==> config.mk <==
export PLATFORM = ihp-sg13g2
export DESIGN_NAME = ex_stage
export DESIGN_NICKNAME = d
export VERILOG_FILES = /design/src/rtl/ex_pkg.sv /design/src/rtl/ex_alu.sv /design/src/rtl/ex_stage.sv
export SDC_FILE = /design/constraint.sdc
export NUM_CORES = 1
export LEC_CHECK = 0
export ABC_AREA = 1
export ABC_CLOCK_PERIOD_IN_PS = 4000
export BUFFER_PORTS_ARGS = -buffer_cell sg13g2_buf_2
export CORE_MARGIN = 20
export CORE_UTILIZATION = 45
export CTS_CLUSTER_DIAMETER = 50
export CTS_CLUSTER_SIZE = 7
export DETAILED_ROUTE_END_ITERATION = 6
export PLACE_DENSITY = 0.75
export SYNTH_ARGS = -nofsm -noshare
export SYNTH_HDL_FRONTEND = slang
export SYNTH_HIERARCHICAL = 1
export SYNTH_SLANG_ARGS = --single-unit
==> constraint.sdc <==
create_clock -name clk -period 4 [get_ports clk]
set_clock_uncertainty 0.2 [all_clocks]
set_input_delay 0.4 -clock clk [delete_from_list [all_inputs] [get_ports clk]]
set_output_delay 0.4 -clock clk [all_outputs]
set_load 0.05 [all_outputs]
==> src/rtl/ex_pkg.sv <==
// ex_pkg: constants shared by the execute stage and its ALU.
//   ALU_*  : 3-bit ALU operation codes carried in the ID/EX bundle.
//   DST_*  : 2-bit destination-register select codes.
//   RA_IDX : register index used as the jal link register.
package ex_pkg;

    localparam logic [2:0] ALU_AND = 3'b000;
    localparam logic [2:0] ALU_OR  = 3'b001;
    localparam logic [2:0] ALU_ADD = 3'b010;
    localparam logic [2:0] ALU_SUB = 3'b110;
    localparam logic [2:0] ALU_SLT = 3'b111;

    localparam logic [1:0] DST_RT = 2'b00;
    localparam logic [1:0] DST_RD = 2'b01;
    localparam logic [1:0] DST_RA = 2'b10;

    localparam int RA_IDX = 31;

endpackage

==> src/rtl/ex_alu.sv <==
// ex_alu: purely combinational ALU of the execute stage.
//   op     in  3    : operation code (ex_pkg::ALU_*)
//   a, b   in  XLEN : operands
//   result out XLEN : AND/OR/ADD/SUB (wrapping), SLT (signed, 0/1); other codes give 0
//   zero   out 1    : result == 0
module ex_alu
    import ex_pkg::*;
#(
    parameter int XLEN = 32
) (
    input  logic [2:0]      op,
    input  logic [XLEN-1:0] a,
    input  logic [XLEN-1:0] b,
    output logic [XLEN-1:0] result,
    output logic            zero
);

    always_comb begin
        result = '0;
        unique case (op)
            ALU_AND: result = a & b;
            ALU_OR:  result = a | b;
            ALU_ADD: result = a + b;
            ALU_SUB: result = a - b;
            ALU_SLT: result = {{(XLEN-1){1'b0}}, ($signed(a) < $signed(b))};
            default: result = '0;
        endcase
    end

    assign zero = (result == '0);

endmodule

==> src/rtl/ex_stage.sv <==
// ex_stage: execute stage of the five-stage MIPS pipeline, including the
// EX/MEM pipeline register.
// Build option: define EX_FWD_EN to enable operand forwarding from EX/MEM and
// MEM/WB. Without it operands come straight from read_data1/read_data2 and the
// wb_* inputs are ignored (the hazard unit must then stall on RAW hazards).
// Ports:
//   clk, rst (async, active-low)
//   ID/EX bundle : alu_function, alu_src, reg_write, mem_read, mem_write,
//                  reg_dst, mem_to_reg, read_data1, read_data2, sign_extend,
//                  addPC, rs, rt, rd
//   MEM/WB fwd   : wb_reg_write, wb_write_reg, wb_data
//   hazard       : stall (hold EX/MEM), flush (bubble controls; beats stall)
//   EX/MEM out   : alu_result_out, write_data_out, addPC_out, write_reg_out,
//                  zero_out, reg_write_out, mem_read_out, mem_write_out,
//                  mem_to_reg_out
module ex_stage
    import ex_pkg::*;
#(
    parameter int XLEN = 32,
    parameter int RLEN = 5
) (
    input  logic            clk,
    input  logic            rst,
    input  logic [2:0]      alu_function,
    input  logic            alu_src,
    input  logic            reg_write,
    input  logic            mem_read,
    input  logic            mem_write,
    input  logic [1:0]      reg_dst,
    input  logic [1:0]      mem_to_reg,
    input  logic [XLEN-1:0] read_data1,
    input  logic [XLEN-1:0] read_data2,
    input  logic [XLEN-1:0] sign_extend,
    input  logic [XLEN-1:0] addPC,
    input  logic [RLEN-1:0] rs,
    input  logic [RLEN-1:0] rt,
    input  logic [RLEN-1:0] rd,
    input  logic            wb_reg_write,
    input  logic [RLEN-1:0] wb_write_reg,
    input  logic [XLEN-1:0] wb_data,
    input  logic            stall,
    input  logic            flush,
    output logic [XLEN-1:0] alu_result_out,
    output logic [XLEN-1:0] write_data_out,
    output logic [XLEN-1:0] addPC_out,
    output logic [RLEN-1:0] write_reg_out,
    output logic            zero_out,
    output logic            reg_write_out,
    output logic            mem_read_out,
    output logic            mem_write_out,
    output logic [1:0]      mem_to_reg_out
);

    logic [XLEN-1:0] op_a;
    logic [XLEN-1:0] rt_val;
    logic [XLEN-1:0] op_b;
    logic [XLEN-1:0] alu_res;
    logic            alu_zero;
    logic [RLEN-1:0] write_reg;

    logic [XLEN-1:0] alu_result_q, alu_result_d;
    logic [XLEN-1:0] write_data_q, write_data_d;
    logic [XLEN-1:0] add_pc_q, add_pc_d;
    logic [RLEN-1:0] write_reg_q, write_reg_d;
    logic            zero_q, zero_d;
    logic            reg_write_q, reg_write_d;
    logic            mem_read_q, mem_read_d;
    logic            mem_write_q, mem_write_d;
    logic [1:0]      mem_to_reg_q, mem_to_reg_d;

`ifdef EX_FWD_EN
    // EX/MEM is the younger producer, so it is checked first. Register 0 is
    // hard-wired to zero and must never be forwarded.
    logic exm_hit_a, exm_hit_b, wb_hit_a, wb_hit_b;

    always_comb begin
        exm_hit_a = reg_write_q && (write_reg_q != '0) && (write_reg_q == rs);
        exm_hit_b = reg_write_q && (write_reg_q != '0) && (write_reg_q == rt);
        wb_hit_a  = wb_reg_write && (wb_write_reg != '0) && (wb_write_reg == rs);
        wb_hit_b  = wb_reg_write && (wb_write_reg != '0) && (wb_write_reg == rt);

        op_a = read_data1;
        if (exm_hit_a)     op_a = alu_result_q;
        else if (wb_hit_a) op_a = wb_data;

        rt_val = read_data2;
        if (exm_hit_b)     rt_val = alu_result_q;
        else if (wb_hit_b) rt_val = wb_data;
    end
`else
    logic unused_fwd;
    assign unused_fwd = ^{wb_reg_write, wb_write_reg, wb_data, rs};

    always_comb begin
        op_a   = read_data1;
        rt_val = read_data2;
    end
`endif

    assign op_b = alu_src ? sign_extend : rt_val;

    ex_alu #(.XLEN(XLEN)) u_alu (
        .op     (alu_function),
        .a      (op_a),
        .b      (op_b),
        .result (alu_res),
        .zero   (alu_zero)
    );

    always_comb begin
        write_reg = '0;
        unique case (reg_dst)
            DST_RT:  write_reg = rt;
            DST_RD:  write_reg = rd;
            DST_RA:  write_reg = RLEN'(RA_IDX);
            default: write_reg = '0;
        endcase
    end

    // Flush takes priority over stall: data still loads, controls become a bubble.
    always_comb begin
        alu_result_d = alu_result_q;
        write_data_d = write_data_q;
        add_pc_d     = add_pc_q;
        write_reg_d  = write_reg_q;
        zero_d       = zero_q;
        reg_write_d  = reg_write_q;
        mem_read_d   = mem_read_q;
        mem_write_d  = mem_write_q;
        mem_to_reg_d = mem_to_reg_q;
        if (flush || !stall) begin
            alu_result_d = alu_res;
            write_data_d = rt_val;
            add_pc_d     = addPC;
            write_reg_d  = write_reg;
            zero_d       = alu_zero;
            reg_write_d  = flush ? 1'b0 : reg_write;
            mem_read_d   = flush ? 1'b0 : mem_read;
            mem_write_d  = flush ? 1'b0 : mem_write;
            mem_to_reg_d = flush ? 2'b00 : mem_to_reg;
        end
    end

    always_ff @(posedge clk or negedge rst) begin
        if (!rst) begin
            alu_result_q <= '0;
            write_data_q <= '0;
            add_pc_q     <= '0;
            write_reg_q  <= '0;
            zero_q       <= 1'b0;
            reg_write_q  <= 1'b0;
            mem_read_q   <= 1'b0;
            mem_write_q  <= 1'b0;
            mem_to_reg_q <= 2'b00;
        end else begin
            alu_result_q <= alu_result_d;
            write_data_q <= write_data_d;
            add_pc_q     <= add_pc_d;
            write_reg_q  <= write_reg_d;
            zero_q       <= zero_d;
            reg_write_q  <= reg_write_d;
            mem_read_q   <= mem_read_d;
            mem_write_q  <= mem_write_d;
            mem_to_reg_q <= mem_to_reg_d;
        end
    end

    assign alu_result_out = alu_result_q;
    assign write_data_out = write_data_q;
    assign addPC_out      = add_pc_q;
    assign write_reg_out  = write_reg_q;
    assign zero_out       = zero_q;
    assign reg_write_out  = reg_write_q;
    assign mem_read_out   = mem_read_q;
    assign mem_write_out  = mem_write_q;
    assign mem_to_reg_out = mem_to_reg_q;

endmodule

==> ihp-sg13g2_excerpts/config.mk <==
# Some lines of ihp-sg13g2/config.mk
# A value set with ?= is a default, which the design's own settings replace.
export DONT_USE_CELLS += \
sg13g2_lgcp_1 \
sg13g2_sighold \
sg13g2_slgcp_1 \
sg13g2_dfrbp_2
export CORE_MARGIN ?= 17.5
export PLACE_DENSITY ?= 0.65
export MIN_ROUTING_LAYER    ?= Metal2
export MAX_ROUTING_LAYER    ?= Metal5
==> ihp-sg13g2_excerpts/tech.lef <==
# Some lines of ihp-sg13g2/lef/sg13g2_tech.lef
LAYER Metal2
  TYPE ROUTING ;
  DIRECTION VERTICAL ;
  PITCH 0.48 ;
  WIDTH 0.20 ;
END Metal2
LAYER Metal3
  TYPE ROUTING ;
  DIRECTION HORIZONTAL ;
  PITCH 0.42 ;
  WIDTH 0.20 ;
END Metal3
LAYER Metal4
  TYPE ROUTING ;
  DIRECTION VERTICAL ;
  PITCH 0.48 ;
  WIDTH 0.20 ;
END Metal4
LAYER Metal5
  TYPE ROUTING ;
  DIRECTION HORIZONTAL ;
  PITCH 0.42 ;
  WIDTH 0.20 ;
END Metal5
# Some lines of ihp-sg13g2/lef/sg13g2_stdcell.lef
SITE CoreSite
  CLASS CORE ;
  SIZE 0.48 BY 3.78 ;
END CoreSite
==> ihp-sg13g2_excerpts/setRC.tcl <==
# Some lines of ihp-sg13g2/setRC.tcl
# kohm/um and pF/um, for estimates until the routed wires are extracted.
set_layer_rc -layer Metal2 -resistance 2.53519E-03 -capacitance 1.69121E-04
set_layer_rc -layer Metal3 -resistance 1.54329E-03 -capacitance 1.82832E-04
set_layer_rc -layer Metal4 -resistance 6.31424E-04 -capacitance 1.66454E-04
set_layer_rc -layer Metal5 -resistance 6.84051E-04 -capacitance 8.57431E-05
set_wire_rc -signal -resistance 2.07259E-03 -capacitance 1.73072E-04
set_wire_rc -clock -resistance 2.48603E-03 -capacitance 1.44812E-04
==> ihp-sg13g2_excerpts/cells.lib <==
/* Parts of the Liberty data used for synthesis and timing (excerpt, values as in the source). It
   holds, for a selection of cell families, the type with the most instances after synthesis of run
   1. It also covers part of the worst setup path after layout of run 1. Some of that path's arcs
   have their delay table, with only the index points near the path's slews and loads. The other
   tables are samples, cut to their first index points. Other cells, attributes and tables are
   omitted. */
/* ihp-sg13g2/lib/sg13g2_stdcell_typ_1p20V_25C.lib */
library (sg13g2_stdcell_typ_1p20V_25C) {
  delay_model : table_lookup;
  capacitive_load_unit (1,pf);
  leakage_power_unit : "1pW";
  time_unit : "1ns";
  voltage_unit : "1V";
  nom_temperature : 25;
  nom_voltage : 1.2;
  operating_conditions (sg13g2_stdcell_typ_1p20V_25C) {
    process : 1;
    temperature : 25;
    voltage : 1.2;
  }
  power_lut_template (POWER_7x7ds1) {
    variable_1 : input_transition_time;
    variable_2 : total_output_net_capacitance;
  }
  lu_table_template (TIMING_DELAY_7x7ds1) {
    variable_1 : input_net_transition;
    variable_2 : total_output_net_capacitance;
  }
  power_lut_template (passive_POWER_7x1ds1) {
    variable_1 : input_transition_time;
  }
  cell (sg13g2_a21oi_2) {
    area : 14.5152;
    pin (Y) {
      direction : "output";
      function : "!((A1*A2)+B1)";
      max_capacitance : 0.6;
      timing () {
        related_pin : "A2";
        timing_sense : negative_unate;
        timing_type : combinational;
        cell_rise (TIMING_DELAY_7x7ds1) {
          index_1 ("0.0186, 0.0966");
          index_2 ("0.001, 0.0468");
          values ( \
            "0.0509954, 0.185723", \
            "0.0785486, 0.218856" \
          );
        }
      }
    }
    pin (A1) {
      direction : "input";
      capacitance : 0.00581304;
    }
    pin (A2) {
      direction : "input";
      capacitance : 0.00608028;
    }
    pin (B1) {
      direction : "input";
      capacitance : 0.00564011;
    }
  }
  cell (sg13g2_buf_16) {
    area : 45.36;
    pin (X) {
      direction : "output";
      function : "A";
      max_capacitance : 4.8;
      timing () {
        related_pin : "A";
        timing_sense : positive_unate;
        timing_type : combinational;
        cell_rise (TIMING_DELAY_7x7ds1) {
          index_1 ("0.0186, 0.0966, 0.174");
          index_2 ("0.001, 0.3744, 0.624");
          values ( \
            "0.0559696, 0.129942, 0.174003", \
            "0.09361, 0.168776, 0.212744", \
            "0.118026, 0.195208, 0.238981" \
          );
        }
      }
    }
    pin (A) {
      direction : "input";
      capacitance : 0.0170499;
    }
  }
  cell (sg13g2_dfrbpq_1) {
    area : 48.9888;
    cell_leakage_power : 510.516;
    pin (Q) {
      direction : "output";
      function : "IQ";
      max_capacitance : 0.3;
    }
    pin (CLK) {
      direction : "input";
      capacitance : 0.00276968;
      internal_power () {
        rise_power (passive_POWER_7x1ds1) {
          index_1 ("0.0186, 0.0966");
          values ( \
            "0.0110468, 0.0106605" \
          );
        }
      }
    }
    pin (D) {
      direction : "input";
      capacitance : 0.00141962;
    }
    pin (RESET_B) {
      direction : "input";
      capacitance : 0.00508666;
    }
    ff (IQ,IQN) {
      clear : "RESET_B'";
      clocked_on : "CLK";
      next_state : "D";
    }
  }
  cell (sg13g2_inv_1) {
    area : 5.4432;
    cell_leakage_power : 63.0032;
    pin (Y) {
      direction : "output";
      function : "!(A)";
      max_capacitance : 0.3;
    }
    pin (A) {
      direction : "input";
      capacitance : 0.00286745;
    }
  }
  cell (sg13g2_mux2_1) {
    area : 18.144;
    cell_leakage_power : 246.339;
    pin (X) {
      direction : "output";
      function : "(!S*A0)+(S*A1)";
      max_capacitance : 0.3;
      timing () {
        related_pin : "A1";
        timing_sense : positive_unate;
        timing_type : combinational;
        cell_rise (TIMING_DELAY_7x7ds1) {
          index_1 ("0.0186, 0.0966");
          index_2 ("0.001, 0.0234, 0.039");
          values ( \
            "0.0739772, 0.147182, 0.190821", \
            "0.10688, 0.181721, 0.225516" \
          );
        }
      }
      internal_power () {
        related_pin : "S";
        rise_power (POWER_7x7ds1) {
          index_1 ("0.0186, 0.0966");
          index_2 ("0.001, 0.0234, 0.039");
          values ( \
            "0.00907677, 0.00945737, 0.00948487", \
            "0.00898543, 0.00934673, 0.00940513" \
          );
        }
      }
    }
    pin (A0) {
      direction : "input";
      capacitance : 0.00278055;
    }
    pin (A1) {
      direction : "input";
      capacitance : 0.00288461;
    }
    pin (S) {
      direction : "input";
      capacitance : 0.00505031;
    }
  }
  cell (sg13g2_nand2_1) {
    area : 7.2576;
    cell_leakage_power : 81.2456;
    pin (Y) {
      direction : "output";
      function : "!(A*B)";
      max_capacitance : 0.3;
    }
    pin (A) {
      direction : "input";
      capacitance : 0.00288593;
    }
    pin (B) {
      direction : "input";
      capacitance : 0.00297812;
    }
  }
  cell (sg13g2_nand2_2) {
    area : 10.8864;
    pin (Y) {
      direction : "output";
      function : "!(A*B)";
      max_capacitance : 0.6;
      timing () {
        related_pin : "A";
        timing_sense : negative_unate;
        timing_type : combinational;
        cell_rise (TIMING_DELAY_7x7ds1) {
          index_1 ("0.0186, 0.0966, 0.174");
          index_2 ("0.001, 0.0468");
          values ( \
            "0.0204448, 0.0866931", \
            "0.0389719, 0.129352", \
            "0.0479238, 0.162963" \
          );
        }
      }
    }
    pin (A) {
      direction : "input";
      capacitance : 0.00559162;
    }
    pin (B) {
      direction : "input";
      capacitance : 0.00571313;
    }
  }
  cell (sg13g2_nor2_1) {
    area : 7.2576;
    cell_leakage_power : 82.9235;
    pin (Y) {
      direction : "output";
      function : "!(A+B)";
      max_capacitance : 0.3;
    }
    pin (A) {
      direction : "input";
      capacitance : 0.00304068;
    }
    pin (B) {
      direction : "input";
      capacitance : 0.00291906;
    }
  }
  cell (sg13g2_nor2b_2) {
    area : 12.7008;
    pin (Y) {
      direction : "output";
      function : "!(A+!B_N)";
      max_capacitance : 0.6;
      timing () {
        related_pin : "A";
        timing_sense : negative_unate;
        timing_type : combinational;
        cell_rise (TIMING_DELAY_7x7ds1) {
          index_1 ("0.0186, 0.0966");
          index_2 ("0.001, 0.0468, 0.078");
          values ( \
            "0.0307219, 0.166918, 0.257092", \
            "0.0513053, 0.202243, 0.292557" \
          );
        }
      }
    }
    pin (A) {
      direction : "input";
      capacitance : 0.00567165;
    }
    pin (B_N) {
      direction : "input";
      capacitance : 0.00268047;
    }
  }
}
# [Word-level counts from Yosys, hierarchy flattened]
# Cells that the tools add are included.
[classes] addsub=2 magnitude_cmp=1 eq_ne=6 muxes=7 n_bitwise=2 reduce_logical=5
[op_table] cell="32-bit case mux with 5 select lines" count=1
[op_table] cell="32-bit adder" count=1
[op_table] cell="32-bit AND" count=1
[op_table] cell="32-bit zero test" count=1
[op_table] cell="32-bit less-than comparator" count=1
[op_table] cell="32-bit two-way mux" count=1
[op_table] cell="32-bit bitwise OR" count=1
[op_table] cell="32-bit subtractor" count=1
[op_table] cell="5-bit case mux with 3 select lines" count=1
[op_table] cell="3-bit == test, second input constant" count=2
[op_table] cell="3-bit by 1-bit == test with 1-bit output, second input constant" count=1
[op_table] cell="3-bit by 2-bit == test with 1-bit output, second input constant" count=1
[op_table] cell="3-bit zero test" count=1
[op_table] cell="1-bit two-way mux" count=3
[op_table] cell="2-bit by 1-bit == test with 1-bit output, second input constant" count=1
[op_table] cell="2-bit == test, second input constant" count=1
[op_table] cell="2-bit zero test" count=1
[op_table] cell="2-bit two-way mux" count=1
[op_table] cell="1-bit zero test" count=1
[op_table] cell="1-bit logical OR" count=1
[word_totals] regBits=107 inputBits=196 out_inout_bits=107 word_cells=32

# [Longest topological paths before layout]
# Gate-level depths: netlist of run 1.
[logic_depth] word_depth=4 depth_mapped=58 depth_no_buf=56

# [By module]
# The synthesis of run 1 kept the hierarchy.
[modules_own_cells] mod="ex_stage" instances=1 cells_per_inst=308 area_per_inst_um2=8279.1 seq_area_each_um2=5241.8
[modules_own_cells] mod="ex_alu" instances=1 cells_per_inst=653 area_per_inst_um2=5561.7 seq_area_each_um2=0.0

# [Worst setup path after synthesis of run 1]
# No wires, ideal clock.
[synth_path] path_type="input-to-reg" start="input alu_src" end="register zero_q (netlist: zero_out)" arrival_time_ps=3600 required_time_ps=3682 setup_slack_ps=82 cell_stages=57 n_path_buf=2 path_cell_list="buf_1 > buf_2 > mux2_1 > xnor2_1 > nand2_2 > nand2_2 > nand2_2 > nand2_2 > nand2_2 > nand2_2 > nand2_2 > nand2_2 > nand2_2 > nand2_2 > nand2_2 > nand2_2 > nand2_2 > nand2_2 > [... 21 more ...] > nand2_2 > nand2_2 > nand2_1 > nand2_2 > nand2_2 > nand2_2 > nand2_1 > nand2_2 > nand2_2 > nand2_2 > nand2_2 > nor2_1 > nor2b_1 > nand3_1 > nor2_1 > nand2_1 > nor2b_2 > mux2_1"
[synth_via] elab_chain_cells=4 word_cells_on_any_way=8 classes_between="2 x add/sub; 1 x order compare; 2 x mux; 2 x bitwise; 1 x reduce/logical"
[synth_lines] item="start: declaration" line_no="ex_stage.sv:25" text="input logic alu_src,"
[synth_lines] item="32-bit two-way mux *" line_no="ex_stage.sv:100" text="assign op_b = alu_src ? sign_extend : rt_val;"
[synth_lines] item="via op_b[1]" line_no="ex_stage.sv:56" text="logic [XLEN-1:0] op_b;"
[synth_lines] item="32-bit subtractor, or another cell as far along" line_no="ex_alu.sv:24" text="ALU_SUB: result = a - b;"
[synth_lines] item="32-bit case mux with 5 select lines *" line_no="ex_alu.sv:20" text="unique case (op)"
[synth_lines] item="32-bit zero test *" line_no="ex_alu.sv:30" text="assign zero = (result == '0);"
[synth_lines] item="via alu_zero" line_no="ex_stage.sv:58" text="logic alu_zero;"
[synth_lines] item="end signal: assignment" line_no="ex_stage.sv:160" text="zero_q <= zero_d;"
[synth_lines] item="end: declaration" line_no="ex_stage.sv:65" text="logic zero_q, zero_d;"
# The timed path passes the listed nets; every way through them passes the cells marked *.
# A chain may end at the register's enable or synchronous reset.

# [Worst setup path after layout of run 1]
# Same ends and word-level chain as after synthesis.

# [The excerpt's cells in the synthesized netlist of run 1]
[synth_cells_by_type] lib_cell="mux2_1" count=129 total_area_um2=2340.6
[synth_cells_by_type] lib_cell="inv_1" count=125 total_area_um2=680.4
[synth_cells_by_type] lib_cell="nand2_1" count=117 total_area_um2=849.1
[synth_cells_by_type] lib_cell="dfrbpq_1" count=107 total_area_um2=5241.8
[synth_cells_by_type] lib_cell="nor2_1" count=83 total_area_um2=602.4
[synth_cells_by_type] lib_cell="nand2_2" count=70 total_area_um2=762.0
[synth_cells_by_type] lib_cell="a21oi_2" count=7 total_area_um2=101.6
[synth_cells_by_type] lib_cell="buf_16" count=2 total_area_um2=90.7
[synth_cells_by_type] lib_cell="nor2b_2" count=2 total_area_um2=25.4
[synth_cells_by_type] lib_cell="types not in the excerpt (23)" count=319 total_area_um2=3146.8
[synth_cells_by_type] lib_cell="total" count=961 total_area_um2=13840.8

# [Worst setup path after layout of run 1, arc by arc]
# Extracted parasitics: loads include the wires, and delays are computed at the effective capacitance, not at the whole load.
[layout_launch] path_type="input-to-reg" input_arrival_ns=0.4000
[layout_arcs] lib_cell="buf_16" pins="A -> X" edge_in_out="rise -> rise" wire_delay_in_ns=0.0009 input_slew_ns=0.0018 load_pF=0.0349 cell_delay_ns=0.0543
[layout_arcs] lib_cell="mux2_2" pins="S -> X" edge_in_out="rise -> fall" wire_delay_in_ns=0.0012 input_slew_ns=0.0215 load_pF=0.0216 cell_delay_ns=0.1962
[layout_arcs] lib_cell="nand2_2" pins="A -> Y" edge_in_out="fall -> rise" wire_delay_in_ns=0.0005 input_slew_ns=0.0634 load_pF=0.0098 cell_delay_ns=0.0465
[layout_arcs] lib_cell="inv_2" pins="A -> Y" edge_in_out="rise -> fall" wire_delay_in_ns=0.0001 input_slew_ns=0.0379 load_pF=0.0092 cell_delay_ns=0.0324
[layout_arcs] lib_cell="nor2_2" pins="B -> Y" edge_in_out="fall -> rise" wire_delay_in_ns=0.0001 input_slew_ns=0.0226 load_pF=0.0096 cell_delay_ns=0.0584
[layout_arcs] lib_cell="nand2_2" pins="A -> Y" edge_in_out="rise -> fall" wire_delay_in_ns=0.0001 input_slew_ns=0.0561 load_pF=0.0089 cell_delay_ns=0.0568
[layout_arcs] lib_cell="nand2_2" pins="A -> Y" edge_in_out="fall -> rise" wire_delay_in_ns=0.0001 input_slew_ns=0.0435 load_pF=0.0109 cell_delay_ns=0.0423
[layout_arcs] lib_cell="a21oi_2" pins="A1 -> Y" edge_in_out="rise -> fall" wire_delay_in_ns=0.0001 input_slew_ns=0.0365 load_pF=0.0119 cell_delay_ns=0.0663
[layout_arcs] lib_cell="a21oi_2" pins="A2 -> Y" edge_in_out="fall -> rise" wire_delay_in_ns=0.0001 input_slew_ns=0.0563 load_pF=0.0118 cell_delay_ns=0.0968
[layout_arcs] lib_cell="nand2_2" pins="A -> Y" edge_in_out="rise -> fall" wire_delay_in_ns=0.0002 input_slew_ns=0.0755 load_pF=0.0103 cell_delay_ns=0.0666
[layout_arcs] lib_cell="nand3_1" pins="A -> Y" edge_in_out="fall -> rise" wire_delay_in_ns=0.0001 input_slew_ns=0.0515 load_pF=0.0076 cell_delay_ns=0.0566
[layout_arcs] lib_cell="nand3_1" pins="A -> Y" edge_in_out="rise -> fall" wire_delay_in_ns=0.0001 input_slew_ns=0.0543 load_pF=0.0106 cell_delay_ns=0.1164
[layout_arcs] lib_cell="[... 17 more ...]"
[layout_arcs] lib_cell="nor2_1" pins="A -> Y" edge_in_out="fall -> rise" wire_delay_in_ns=0.0000 input_slew_ns=0.0968 load_pF=0.0041 cell_delay_ns=0.0851
[layout_arcs] lib_cell="nand2_1" pins="A -> Y" edge_in_out="rise -> fall" wire_delay_in_ns=0.0000 input_slew_ns=0.0661 load_pF=0.0070 cell_delay_ns=0.0723
[layout_arcs] lib_cell="nor2_2" pins="B -> Y" edge_in_out="fall -> rise" wire_delay_in_ns=0.0001 input_slew_ns=0.0575 load_pF=0.0055 cell_delay_ns=0.0563
[layout_arcs] lib_cell="nor2b_2" pins="B_N -> Y" edge_in_out="rise -> rise" wire_delay_in_ns=0.0000 input_slew_ns=0.0499 load_pF=0.0054 cell_delay_ns=0.1068
[layout_arcs] lib_cell="nand3_1" pins="A -> Y" edge_in_out="rise -> fall" wire_delay_in_ns=0.0001 input_slew_ns=0.0490 load_pF=0.0078 cell_delay_ns=0.0963
[layout_arcs] lib_cell="nor2_1" pins="A -> Y" edge_in_out="fall -> rise" wire_delay_in_ns=0.0001 input_slew_ns=0.0884 load_pF=0.0039 cell_delay_ns=0.0811
[layout_arcs] lib_cell="nor2b_2" pins="B_N -> Y" edge_in_out="rise -> rise" wire_delay_in_ns=0.0000 input_slew_ns=0.0644 load_pF=0.0077 cell_delay_ns=0.1208
[layout_arcs] lib_cell="nand3_1" pins="A -> Y" edge_in_out="rise -> fall" wire_delay_in_ns=0.0001 input_slew_ns=0.0622 load_pF=0.0072 cell_delay_ns=0.0978
[layout_arcs] lib_cell="nor2_1" pins="B -> Y" edge_in_out="fall -> rise" wire_delay_in_ns=0.0001 input_slew_ns=0.0862 load_pF=0.0034 cell_delay_ns=0.0704
[layout_arcs] lib_cell="nand2_1" pins="B -> Y" edge_in_out="rise -> fall" wire_delay_in_ns=0.0000 input_slew_ns=0.0582 load_pF=0.0065 cell_delay_ns=0.0721
[layout_arcs] lib_cell="nor2b_2" pins="A -> Y" edge_in_out="fall -> rise" wire_delay_in_ns=0.0001 input_slew_ns=0.0559 load_pF=0.0052 cell_delay_ns=0.0537
[layout_arcs] lib_cell="mux2_1" pins="A1 -> X" edge_in_out="rise -> rise" wire_delay_in_ns=0.0000 input_slew_ns=0.0455 load_pF=0.0017 cell_delay_ns=0.0877
[layout_path_end] arrival_time_ns=3.7646 required_time_ns=3.9809 setup_slack_ns=0.2164

==> key figures, run 1 <==
Critical path
  • Startpoint Class: input port
  • Reg2reg end: addPC_out[17]
  • Worst path top cell family by delay: simple AND/OR/NAND/NOR gates
  • Critical Setup Path Class: in2reg
  • Stage delay of the slowest cell on the critical path: 200 ps
  • Worst reg2reg setup slack: 3360 ps
  • Capturing element type of the critical path: register
  • Most used cell along the critical path: sg13g2_nand2_2
  • Source of the critical timing path: alu_src
  • WP data required: 3980 ps
  • Critical path buffers and inverters: 4
  • Data arrival at the endpoint of the critical path: 3760 ps
  • Critical-path maximum fanout: 3
  • Cell at the slowest stage of the critical path: sg13g2_mux2_2
  • Critical R2R Launch: addPC_out[17]
  • Destination of the critical timing path: zero_out
  • Stages on worst setup path: 41
  • Number of cells on the worst reg-to-reg path: 1

Final layout
  • Area Growth Syn to Fin: 29.5%
  • Fraction of layout cells with a size suffix above 1: about 28%
  • Post-route core utilization: 60.2%
  • Final instance area: about 0.018 mm2
  • Diodes inserted: 0
  • Final #Nets: around 1.6k

Die
  • DIE AREA: 0.0464 mm2
  • Well tap count: 0
  • Total number of placement rows: between 40 and 50
  • Die Height: around 220 um
  • Placeable core area: approximately 0.030 mm2
  • Die Span X: roughly 220 um
  • I/O pins: slightly above 300
  • Starting density of the core: around 46%

Yosys
  • Post-synthesis instance area: about 0.014 mm2
  • Synthesized Nets: 1157
  • Distinct cells, synth: 32
  • Register bit total from synthesis: about 110
  • Average instance area after synthesis: between 10 and 15 um2
  • YS warnings: 4
  • Synthesized netlist cell count: 961
  • Sequential cell area fraction in the yosys report: a little under two fifths

Hold path
  • Worst min-delay path class: in2reg
  • Worst hold start: mem_to_reg[1]
  • Worst Hold Depth: 3

Placement
  • HPWL Detailed: about 29000 um
  • Gp weighted congestion: about 0.56
  • Number of input and output port buffers inserted: roughly 260
  • Total cell area at the placement stage: ~0.017 mm2
  • Pre-CTS WS: -147 ps

Flow run
  • Number of maximum-capacitance violations: 0

STA
  • Achievable frequency: around 0.26 GHz
  • Slew Limit Headroom: about 87%
  • Transition time at the pin with the least slew margin: 325 ps
  • Setup violators final: 0
  • Number of pins exceeding their max-slew limit in the final report: 0
  • Min Tclk post-route: 3780 ps
  • Setup slack of the critical path after layout: roughly 220 ps
  • Unrepaired setup endpoints after global routing: true
  • Worst-case hold slack: 76.9 ps
  • Crit share post-route: 94.6%
  • Number of max-fanout violations in the final report: 1
  • Hold Fails Final Rpt: 0

Clocking
  • Level count of the clock H-tree: 4
  • Clock input transition at the sequential cells of the worst setup and hold paths: ~30 ps
  • TritonCTS clock tree: done
  • Number of sinks handled by clock tree synthesis: about 110
  • Cts bufs inserted: 17
  • Insertion delay of the later-clocked pin in the worst-skew pair: 300 ps
  • Root buffer cell: sg13g2_buf_8
  • Number of buffers between clock root and the deepest sink: 2

Global route
  • Global Route Usage Sum: about a tenth
  • Antenna violations before repair: 0
  • First-pass GRT wire length: 51600 um
  • Via count of the first global-routing pass: roughly 7.7k
  • Aggregate global routing overflow: 0
  • Pin count of the biggest net entering global routing: 17

Detailed routing
  • Remaining routing DRC violations: 0
  • Detailed-router iteration count before antenna repair: 5
  • Remaining antenna violation count after routing: 0
  • Average via count per standard cell: around 5.5
  • Avg WL per Cell: about 25 um
  • Initial DRC Count: approximately 400
  • Routed Wire Length: approximately 35000 um
  • Total via count after detailed routing: 7661

Pwr
  • Largest voltage drop on the vdd net: around 2 mV
  • Power density cells: between 150 and 200 mW/mm2
  • Leakage power summed over all cells: around 850 nW

Run status
  • Run status: finished with violations
  • Violations in the final reports: fanout limit
[worst min-delay path by stage]
stage | to | slack (ps)
final | mem_to_reg_out[1] | 80
after global routing | mem_to_reg_out[1] | 50
after CTS | mem_to_reg_out[1] | 50
after detailed placement | write_reg_out[0] | 90
after global placement | write_reg_out[3] | 80
after floorplan | write_reg_out[0] | 220
[routing by layer]
metal	part of all wire, %	GRT usage [%]	routed length (um)
Metal3	42	15.0	14700
Metal4	3.0	0.230	1040
Metal2	55	24.8	19000
Metal5	0	0	0
[report_power, final]
part           internal (mW)  switching, mW
clock network          0.602          0.323
logic                  0.312          0.495
registers               1.55         0.0354
[Yosys cell counts]
cell	instances	area [um2]
sg13g2_nand2b_1	29	263
sg13g2_inv_1	125	680
sg13g2_nand2b_2	2	29.0
sg13g2_and3_1	2	25.4
sg13g2_nand2_2	70	762
sg13g2_inv_2	7	50.8
sg13g2_a21oi_2	7	102
sg13g2_dfrbpq_1	107	5240
sg13g2_buf_16	2	90.7
sg13g2_nor2b_2	2	25.4
sg13g2_inv_4	1	10.9
sg13g2_xnor2_1	11	160
sg13g2_a221oi_1	2	29.0
sg13g2_nor3_1	2	18.1
sg13g2_nand3b_1	6	76.2
sg13g2_buf_2	5	45.4
sg13g2_buf_1	5	36.3
sg13g2_nor4_1	3	32.7
sg13g2_a21oi_1	47	426
sg13g2_buf_8	1	23.6
sg13g2_nor2b_1	10	90.7
sg13g2_nand3_1	94	853
sg13g2_and2_1	4	36.3
sg13g2_nand2_1	117	849
sg13g2_nor2_2	5	54.4
sg13g2_nand4_1	1	10.9
sg13g2_nor2_1	83	602
sg13g2_a22oi_1	32	347
sg13g2_o21ai_1	36	327
sg13g2_buf_4	13	189
sg13g2_mux2_1	129	2340
sg13g2_a21o_1	1	12.7
[tightest hold or removal path, stage by stage]
cell	delay, ps
sg13g2_buf_2	60
sg13g2_nand3_1	40
sg13g2_o21ai_1	40
[sequential cells by signal, summed over array words and instances (netlist names)]
signal / count
addPC_out: 32
alu_result_out: 32
write_data_out: 32
write_reg_out: 5
mem_to_reg_out: 2
mem_read_out: 1
mem_write_out: 1
reg_write_out: 1
zero_out: 1
[cell families (layout without fill, tap and decap cells)]
logic type	after synthesis	count (layout)	synth area share (%)
flip-flops	107	107	37.9
XOR/XNOR	11	11	1.15
buffers and inverters	159	587	8.14
AND/OR/NAND/NOR	430	430	26.9
AO/OA/AOI/OAI	125	125	8.98
multiplexers	129	129	16.9
[repair_timing]
| action | CTS | global route |
|---|---|---|
| gates resized for setup | 0 | 17 |
| endpoints found under the setup margin | 0 | 3 |
| setup buffers | 0 | 16 |
| hold buffers | 0 | 0 |
[area by class of cell]
cell class / instances / area [um2]
flip-flops and latches: 107 / 5240
clock buffers: 17 / 749
fillers: 1670 / 11900
repair buffers: 432 / 3660
inverters: 133 / 742
multi-input cells: 695 / 7510
clock inverters: 5 / 27.2
[metrics by stage]
stage | total power [mW] | instances | TNS (ps)
global route | 3.45 | 1389 | -84.3
global placement | 2.37 | 1351 | -57.8
finish | 3.32 | 1389 | 0
CTS | 3.33 | 1373 | 0
floorplan | 2.11 | 961 | 0
detailed placement | 2.39 | 1351 | -177
[layout by cell type (no fill, tap or decap), drive strengths merged, types with 3 or more instances in the layout]
master,instances
o21ai,36
nand2b,31
nand3,94
a22oi,32
and2,4
nor2b,12
buf,449
nand2,187
mux2,129
nor2,88
nor4,3
inv,138
xnor2,11
dfrbpq,107
a21oi,54
nand3b,6
Note: power is estimated with default switching activity, not from simulation.
==> run 2: changes to the inputs <==
ABC_CLOCK_PERIOD_IN_PS = 3800   (was 4000)
PLACE_DENSITY = 0.72   (was 0.75)
clock period = 3.8 ns   (was 4 ns; I/O delays follow)
==> key figures, run 2 (same netlist as run 1, synthesis figures left out) <==
Critical path
  • Cell at the slowest stage of the critical path: sg13g2_mux2_2 (unchanged)
  • Critical Setup Path Class: in2reg (unchanged)
  • WP data required: 3780 ps (was 3980 ps)
  • Stage delay of the slowest cell on the critical path: 200 ps (about the same)
  • Critical-path maximum fanout: 6 (was 3)
  • Startpoint Class: input port (unchanged)
  • Capturing element type of the critical path: register (unchanged)
  • Most used cell along the critical path: sg13g2_nand2_2 (unchanged)
  • Data arrival at the endpoint of the critical path: 3790 ps (was 3760 ps)

Clocking
  • Hold-fix buffers, CTS: 0 (unchanged)
  • Root buffer cell: sg13g2_buf_8 (unchanged)
  • Number of sinks handled by clock tree synthesis: 107 (unchanged)
  • Insertion delay of the later-clocked pin in the worst-skew pair: 300 ps (about the same)
  • Clock input transition at the sequential cells of the worst setup and hold paths: 30 ps (about the same)
  • Cts bufs inserted: 17 (unchanged)
  • Number of buffers between clock root and the deepest sink: 2 (unchanged)
  • Level count of the clock H-tree: 4 (unchanged)
  • TritonCTS clock tree: done (unchanged)

Global route
  • Routing usage on Metal4: 0.288% (was 0.230%)
  • Aggregate global routing overflow: 0 (unchanged)
  • Global Route Usage Sum: 9.86% (was 9.72%)
  • Busiest layer in global routing: Metal2 (unchanged)
  • First-pass GRT wire length: 52100 um (was 51600 um)
  • Metal2 usage in global routing: 25.5% (was 24.8%)
  • Pin count of the biggest net entering global routing: 17 (unchanged)
  • Via count of the first global-routing pass: 7753 (was 7652)
  • Metal3 Usage GRT: 14.8% (was 15.0%)
  • Antenna violations before repair: 0 (unchanged)

Die
  • Well tap count: 0 (unchanged)
  • DIE AREA: 0.0464 mm2 (unchanged)
  • Starting density of the core: 46.4% (unchanged)
  • Die Height: 215 um (unchanged)
  • Total number of placement rows: 45 (unchanged)
  • I/O pins: 303 (unchanged)
  • Placeable core area: 0.0298 mm2 (unchanged)
  • Die Span X: 215 um (unchanged)

Pwr
  • Leakage power summed over all cells: 826 nW (was 853 nW)
  • Internal power component: 2.61 mW (was 2.47 mW)
  • Clock network fraction of total power: 27.6% (was 27.9%)
  • Power density cells: 191 mW/mm2 (was 185 mW/mm2)
  • Seq pwr share: 47.5% (was 47.8%)
  • Switching fraction of total power: 25.7% (about the same)
  • Final total power: 3.52 mW (was 3.32 mW)
  • Sw power: 904 uW (was 854 uW)
  • Largest voltage drop on the vdd net: 4.14 mV (was 2.00 mV)
  • Combinational power share: 24.9% (was 24.3%)

Detailed routing
  • Remaining antenna violation count after routing: 0 (unchanged)
  • Total via count after detailed routing: 7839 (was 7661)
  • Average via count per standard cell: 5.41 (was 5.52)
  • Initial DRC Count: 323 (was 393)
  • Detailed-router iteration count before antenna repair: 5 (unchanged)
  • Routed Wire Length: 35400 um (was 34800 um)
  • Avg WL per Cell: 24.4 um (was 25.0 um)
  • Remaining routing DRC violations: 0 (unchanged)

Hold path
  • Worst min-delay path class: in2reg (unchanged)

Run status
  • Run status: finished with violations (unchanged)
  • Violations in the final reports: fanout limit, setup timing (was fanout limit)

Placement
  • Gp weighted congestion: 0.560 (was 0.559)
  • HPWL Detailed: 29300 um (about the same)
  • Number of input and output port buffers inserted: 259 (unchanged)

Final layout
  • Final #Nets: 1643 (was 1582)
  • Diodes inserted: 0 (unchanged)
  • Number of fillers in the final layout: 1631 (was 1670)
  • Most common cell after layout, fill and taps aside: sg13g2_buf_2 (unchanged)
  • Area Growth Syn to Fin: 33.0% (was 29.5%)
  • Fraction of layout cells with a size suffix above 1: 27.1% (was 27.6%)
  • Top library cells by usage in the layout, fill and taps aside: sg13g2_buf_2 (263), sg13g2_buf_1 (228), sg13g2_mux2_1 (128), sg13g2_inv_1 (128), sg13g2_nand2_1 (110) (was sg13g2_buf_2 (261), sg13g2_buf_1 (169), sg13g2_inv_1 (130))

STA
  • Setup violators final: 2 (was 0)
  • Crit share post-route: 100%
  • Transition time at the pin with the least slew margin: 355 ps (was 325 ps)
  • Slew Limit Headroom: 85.8% (was 87.1%)
  • Number of pins exceeding their max-slew limit in the final report: 0 (unchanged)
  • Min Tclk post-route: 3810 ps
  • Total Negative Setup Slacks: -21.6 ps (was 0 ps)
  • Number of max-fanout violations in the final report: 1 (unchanged)
  • Unrepaired setup endpoints after global routing: true (unchanged)
  • Achievable frequency: ~0.26 GHz
  • Setup slack of the critical path after layout: -11.4 ps (was 216 ps)
  • Hold Fails Final Rpt: 0 (unchanged)

Flow run
  • Number of maximum-capacitance violations: 0 (unchanged)
==> run 2: final cells by class <==
class                   instances  area (um2)  area share, %
inverters                     133         746           4.05
flip-flops and latches        107        5240           28.5
repair buffers                493        4110           22.3
clock inverters                 5        27.2          0.148
clock buffers                  17         749           4.07
multi-input cells             695        7530           40.9
==> run 2: what timing repair did <==
item | in CTS | in global routing
pin swaps | 0 | 22
setup buffers | 1 | 38
endpoints found under the setup margin | 1 | 8
endpoints found under the hold margin | 0 | 0
resized for setup | 3 | 21
==> run 2: worst paths after layout <==
| path | startpoint | end | slack, ps | depth (start not counted) |
|---|---|---|---|---|
| worst max-delay path | alu_src | zero_out | -10 | 43 |
| worst min-delay path | mem_to_reg[1] | mem_to_reg_out[1] | 50 | 3 |
| worst max register to register | reg_write_out | reg_write_out | 3100 | 2 |
| worst min register to register | write_reg_out[2] | write_reg_out[2] | 100 | 2 |
| max in group asynchronous | rst | write_data_out[16] | 2520 | 4 |
| min in group asynchronous | rst | addPC_out[12] | 320 | 2 |
==> run 2: metal layers <==
layer,up-vias,wire [um]
Metal5,-,4
Metal3,168,14400
Metal1,4232,-
Metal2,3437,19900
Metal4,2,1090
==> run 2: stage by stage <==
step | hold WS [ps] | utilization, % | cells | cell area (um2) | setup WS [ps]
floorplan | 219 | - | 961 | 13900 | 14.8
global placement | 81.6 | 57.8 | 1389 | 17200 | -246
detailed placement | 85.8 | 57.8 | 1389 | 17200 | -337
CTS | 32.0 | 60.5 | 1412 | 18000 | 38.8
global route | 34.5 | 61.8 | 1450 | 18400 | -344
finish | 51.4 | 61.8 | 1450 | 18400 | -11.4
==> run 2: worst max-delay path: cells and delay by family <==
| kind | cells | cell delay (ps) |
|---|---|---|
| AO/OA/AOI/OAI | 4 | 290 |
| buffers and inverters | 5 | 310 |
| AND/OR/NAND/NOR | 32 | 2510 |
| multiplexers | 2 | 290 |
==> run 2: power by group through the flow <==
| stage | clock (mW) | combinational [mW] | sequential [mW] |
|---|---|---|---|
| after floorplan | 0 | 0.366 | 1.86 |
| after global placement | 0 | 0.833 | 1.68 |
| after detailed placement | 0 | 0.846 | 1.68 |
| after CTS | 0.988 | 0.850 | 1.67 |
| after global routing | 1.03 | 0.949 | 1.68 |
| final | 0.972 | 0.877 | 1.67 |
==> run 3: changes to the inputs <==
CTS_BUF_LIST = sg13g2_buf_16   (was default)
==> key figures, run 3 (same netlist as run 1, synthesis figures left out) <==
Run status
  • Run status: finished with violations (unchanged)
  • Violations in the final reports: fanout limit, setup timing (unchanged)

Clocking
  • Number of buffers between clock root and the deepest sink: 2 (unchanged)
  • Number of sinks handled by clock tree synthesis: 107 (unchanged)
  • Cts bufs inserted: 17 (unchanged)
  • TritonCTS clock tree: done (unchanged)
  • Insertion delay of the later-clocked pin in the worst-skew pair: 220 ps (was 300 ps)
  • Hold-fix buffers, CTS: 0 (unchanged)
  • Root buffer cell: sg13g2_buf_16 (was sg13g2_buf_8)
  • Clock input transition at the sequential cells of the worst setup and hold paths: 30 ps (about the same)
  • Level count of the clock H-tree: 4 (unchanged)

Die
  • Well tap count: 0 (unchanged)
  • Starting density of the core: 46.4% (unchanged)
  • Placeable core area: 0.0298 mm2 (unchanged)
  • DIE AREA: 0.0464 mm2 (unchanged)
  • Die Height: 215 um (unchanged)
  • Total number of placement rows: 45 (unchanged)
  • Die Span X: 215 um (unchanged)
  • I/O pins: 303 (unchanged)

Critical path
  • Stage delay of the slowest cell on the critical path: 200 ps (about the same)
  • Critical R2R Launch: reg_write_out (unchanged)
  • Capturing element type of the critical path: register (unchanged)
  • Cell at the slowest stage of the critical path: sg13g2_mux2_2 (unchanged)
  • Critical Setup Path Class: in2reg (unchanged)
  • Most used cell along the critical path: sg13g2_nand2_2 (unchanged)
  • WP data required: 3700 ps (was 3780 ps)
  • Startpoint Class: input port (unchanged)
  • Source of the critical timing path: alu_src (unchanged)
  • Data arrival at the endpoint of the critical path: 3700 ps (was 3790 ps)
  • Critical-path maximum fanout: 5 (was 6)

STA
  • Total Negative Setup Slacks: -0.325 ps (was -21.6 ps)
  • Crit share post-route: 100% (about the same)
  • Setup violators final: 1 (was 2)
  • Hold Fails Final Rpt: 0 (unchanged)
  • Transition time at the pin with the least slew margin: 355 ps (about the same)
  • Number of pins exceeding their max-slew limit in the final report: 0 (unchanged)
  • Unrepaired setup endpoints after global routing: true (unchanged)
  • Achievable frequency: 0.263 GHz (was 0.262 GHz)
  • Number of max-fanout violations in the final report: 1 (unchanged)
  • Min Tclk post-route: 3800 ps (was 3810 ps)
  • Setup slack of the critical path after layout: -0.325 ps (was -11.4 ps)
  • Worst-case hold slack: 94.9 ps (was 51.4 ps)
  • Slew Limit Headroom: 85.8% (about the same)

Placement
  • Gp weighted congestion: 0.560 (unchanged)
  • Count of placed standard cells including taps: 1389 (unchanged)
  • HPWL Detailed: 29300 um (unchanged)
  • Total cell area at the placement stage: 0.0172 mm2 (unchanged)
  • Pre-CTS WS: -337 ps (unchanged)
  • Number of input and output port buffers inserted: 259 (unchanged)

Final layout
  • Register area: 0.00524 mm2 (unchanged)
  • Number of fillers in the final layout: 1643 (was 1631)
  • Fraction of layout cells with a size suffix above 1: 27.3% (was 27.1%)
  • Final #Nets: 1632 (was 1643)
  • Final instance area: 0.0183 mm2 (was 0.0184 mm2)
  • Diodes inserted: 0 (unchanged)
  • Most common cell after layout, fill and taps aside: sg13g2_buf_2 (unchanged)
  • Area Growth Syn to Fin: 32.5% (was 33.0%)
  • Post-route core utilization: 61.6% (was 61.8%)
  • Multi-input combinational cell area: 0.00753 mm2 (about the same)
  • Top library cells by usage in the layout, fill and taps aside: sg13g2_buf_2 (263), sg13g2_buf_1 (217), sg13g2_mux2_1 (128), sg13g2_inv_1 (128), sg13g2_nand2_1 (109) (was sg13g2_buf_2 (263), sg13g2_buf_1 (228), sg13g2_mux2_1 (128), sg13g2_inv_1 (128), sg13g2_nand2_1 (110))
  • Cell Count, Final, Fillers Out: 1439 (was 1450)

Detailed routing
  • Initial DRC Count: 310 (was 323)
  • Metal3 wire length: 14400 um (about the same)
  • Detailed-router iteration count before antenna repair: 5 (unchanged)
  • Average via count per standard cell: 5.40 (was 5.41)
  • Avg WL per Cell: 24.4 um (about the same)
  • Metal4 WL post-DR: 1080 um (was 1090 um)
  • Metal2 layer wirelength in the final routing: 19700 um (was 19900 um)
  • Routed Wire Length: 35100 um (was 35400 um)
  • Remaining antenna violation count after routing: 0 (unchanged)
  • Total via count after detailed routing: 7773 (was 7839)
  • Remaining routing DRC violations: 0 (unchanged)

Pwr
  • Final total power: 3.53 mW (was 3.52 mW)
  • Leakage power summed over all cells: 828 nW (was 826 nW)
  • Power density cells: 192 mW/mm2 (was 191 mW/mm2)
  • Largest voltage drop on the vdd net: 4.64 mV (was 4.14 mV)

Hold path
  • Worst hold start: write_reg_out[2] (was mem_to_reg[1])
  • Worst min-delay path class: reg2reg (was in2reg)

Global route
  • Global Route Usage Sum: 9.89% (was 9.86%)
  • Via count of the first global-routing pass: 7758 (was 7753)
  • Pin count of the biggest net entering global routing: 17 (unchanged)
  • Aggregate global routing overflow: 0 (unchanged)
  • Antenna violations before repair: 0 (unchanged)
  • First-pass GRT wire length: 52300 um (was 52100 um)

Flow run
  • Number of maximum-capacitance violations: 0 (unchanged)
run 3: changes by cell type in the layout (fill, tap and decap cells not counted):
| cell | before | now |
|---|---|---|
| sg13g2_a21oi_1 | 43 | 44 |
| sg13g2_buf_8 | 2 | 1 |
| sg13g2_nand2_2 | 77 | 78 |
| sg13g2_a21oi_2 | 11 | 10 |
| sg13g2_nand2_1 | 110 | 109 |
| sg13g2_buf_1 | 228 | 217 |
| sg13g2_buf_16 | 17 | 18 |
run 3: timing repair:
item,4_1_cts,5_1_grt
setup buffers,7,23
setup endpoints to repair,2,8
pin swaps,8,15
resized for setup,6,17
run 3: worst paths after layout:
kind	end	slack, ps	cells after the start
max in group asynchronous	write_data_out[16]	2440	4
max reg2reg	reg_write_out	3110	2
max	zero_out	-0.3	45
min in group asynchronous	addPC_out[12]	400	2
min reg2reg	write_reg_out[2]	90	2
min	write_reg_out[2]	90	2
run 3: layout make-up:
cell class                 instances  share of cell area [%]
timing repair buffer             482                    22.0
clock buffer                      17                    4.20
inverter                         133                    4.06
clock inverter                     5                   0.148
sequential                       107                    28.6
multi-input combinational        695                    41.1
run 3: where the power goes:
part           switching (mW)  internal [mW]  total (mW)
Combinational           0.527          0.342       0.869
Sequential             0.0356           1.64        1.67
Clock                   0.336          0.649       0.986
run 3: metal layers:
metal	global-route usage [%]	share of wire, %
Metal3	15.0	41
Metal4	0.134	3.1
Metal2	25.6	56
Metal5	0	0
run 3: critical path: cells and delay by family:
| kind | cells | cell delay, ps |
|---|---|---|
| buf+inv | 4 | 200 |
| compound gates | 6 | 520 |
| xor+xnor | 1 | 110 |
| simple gates | 32 | 2240 |
| mux | 2 | 290 |
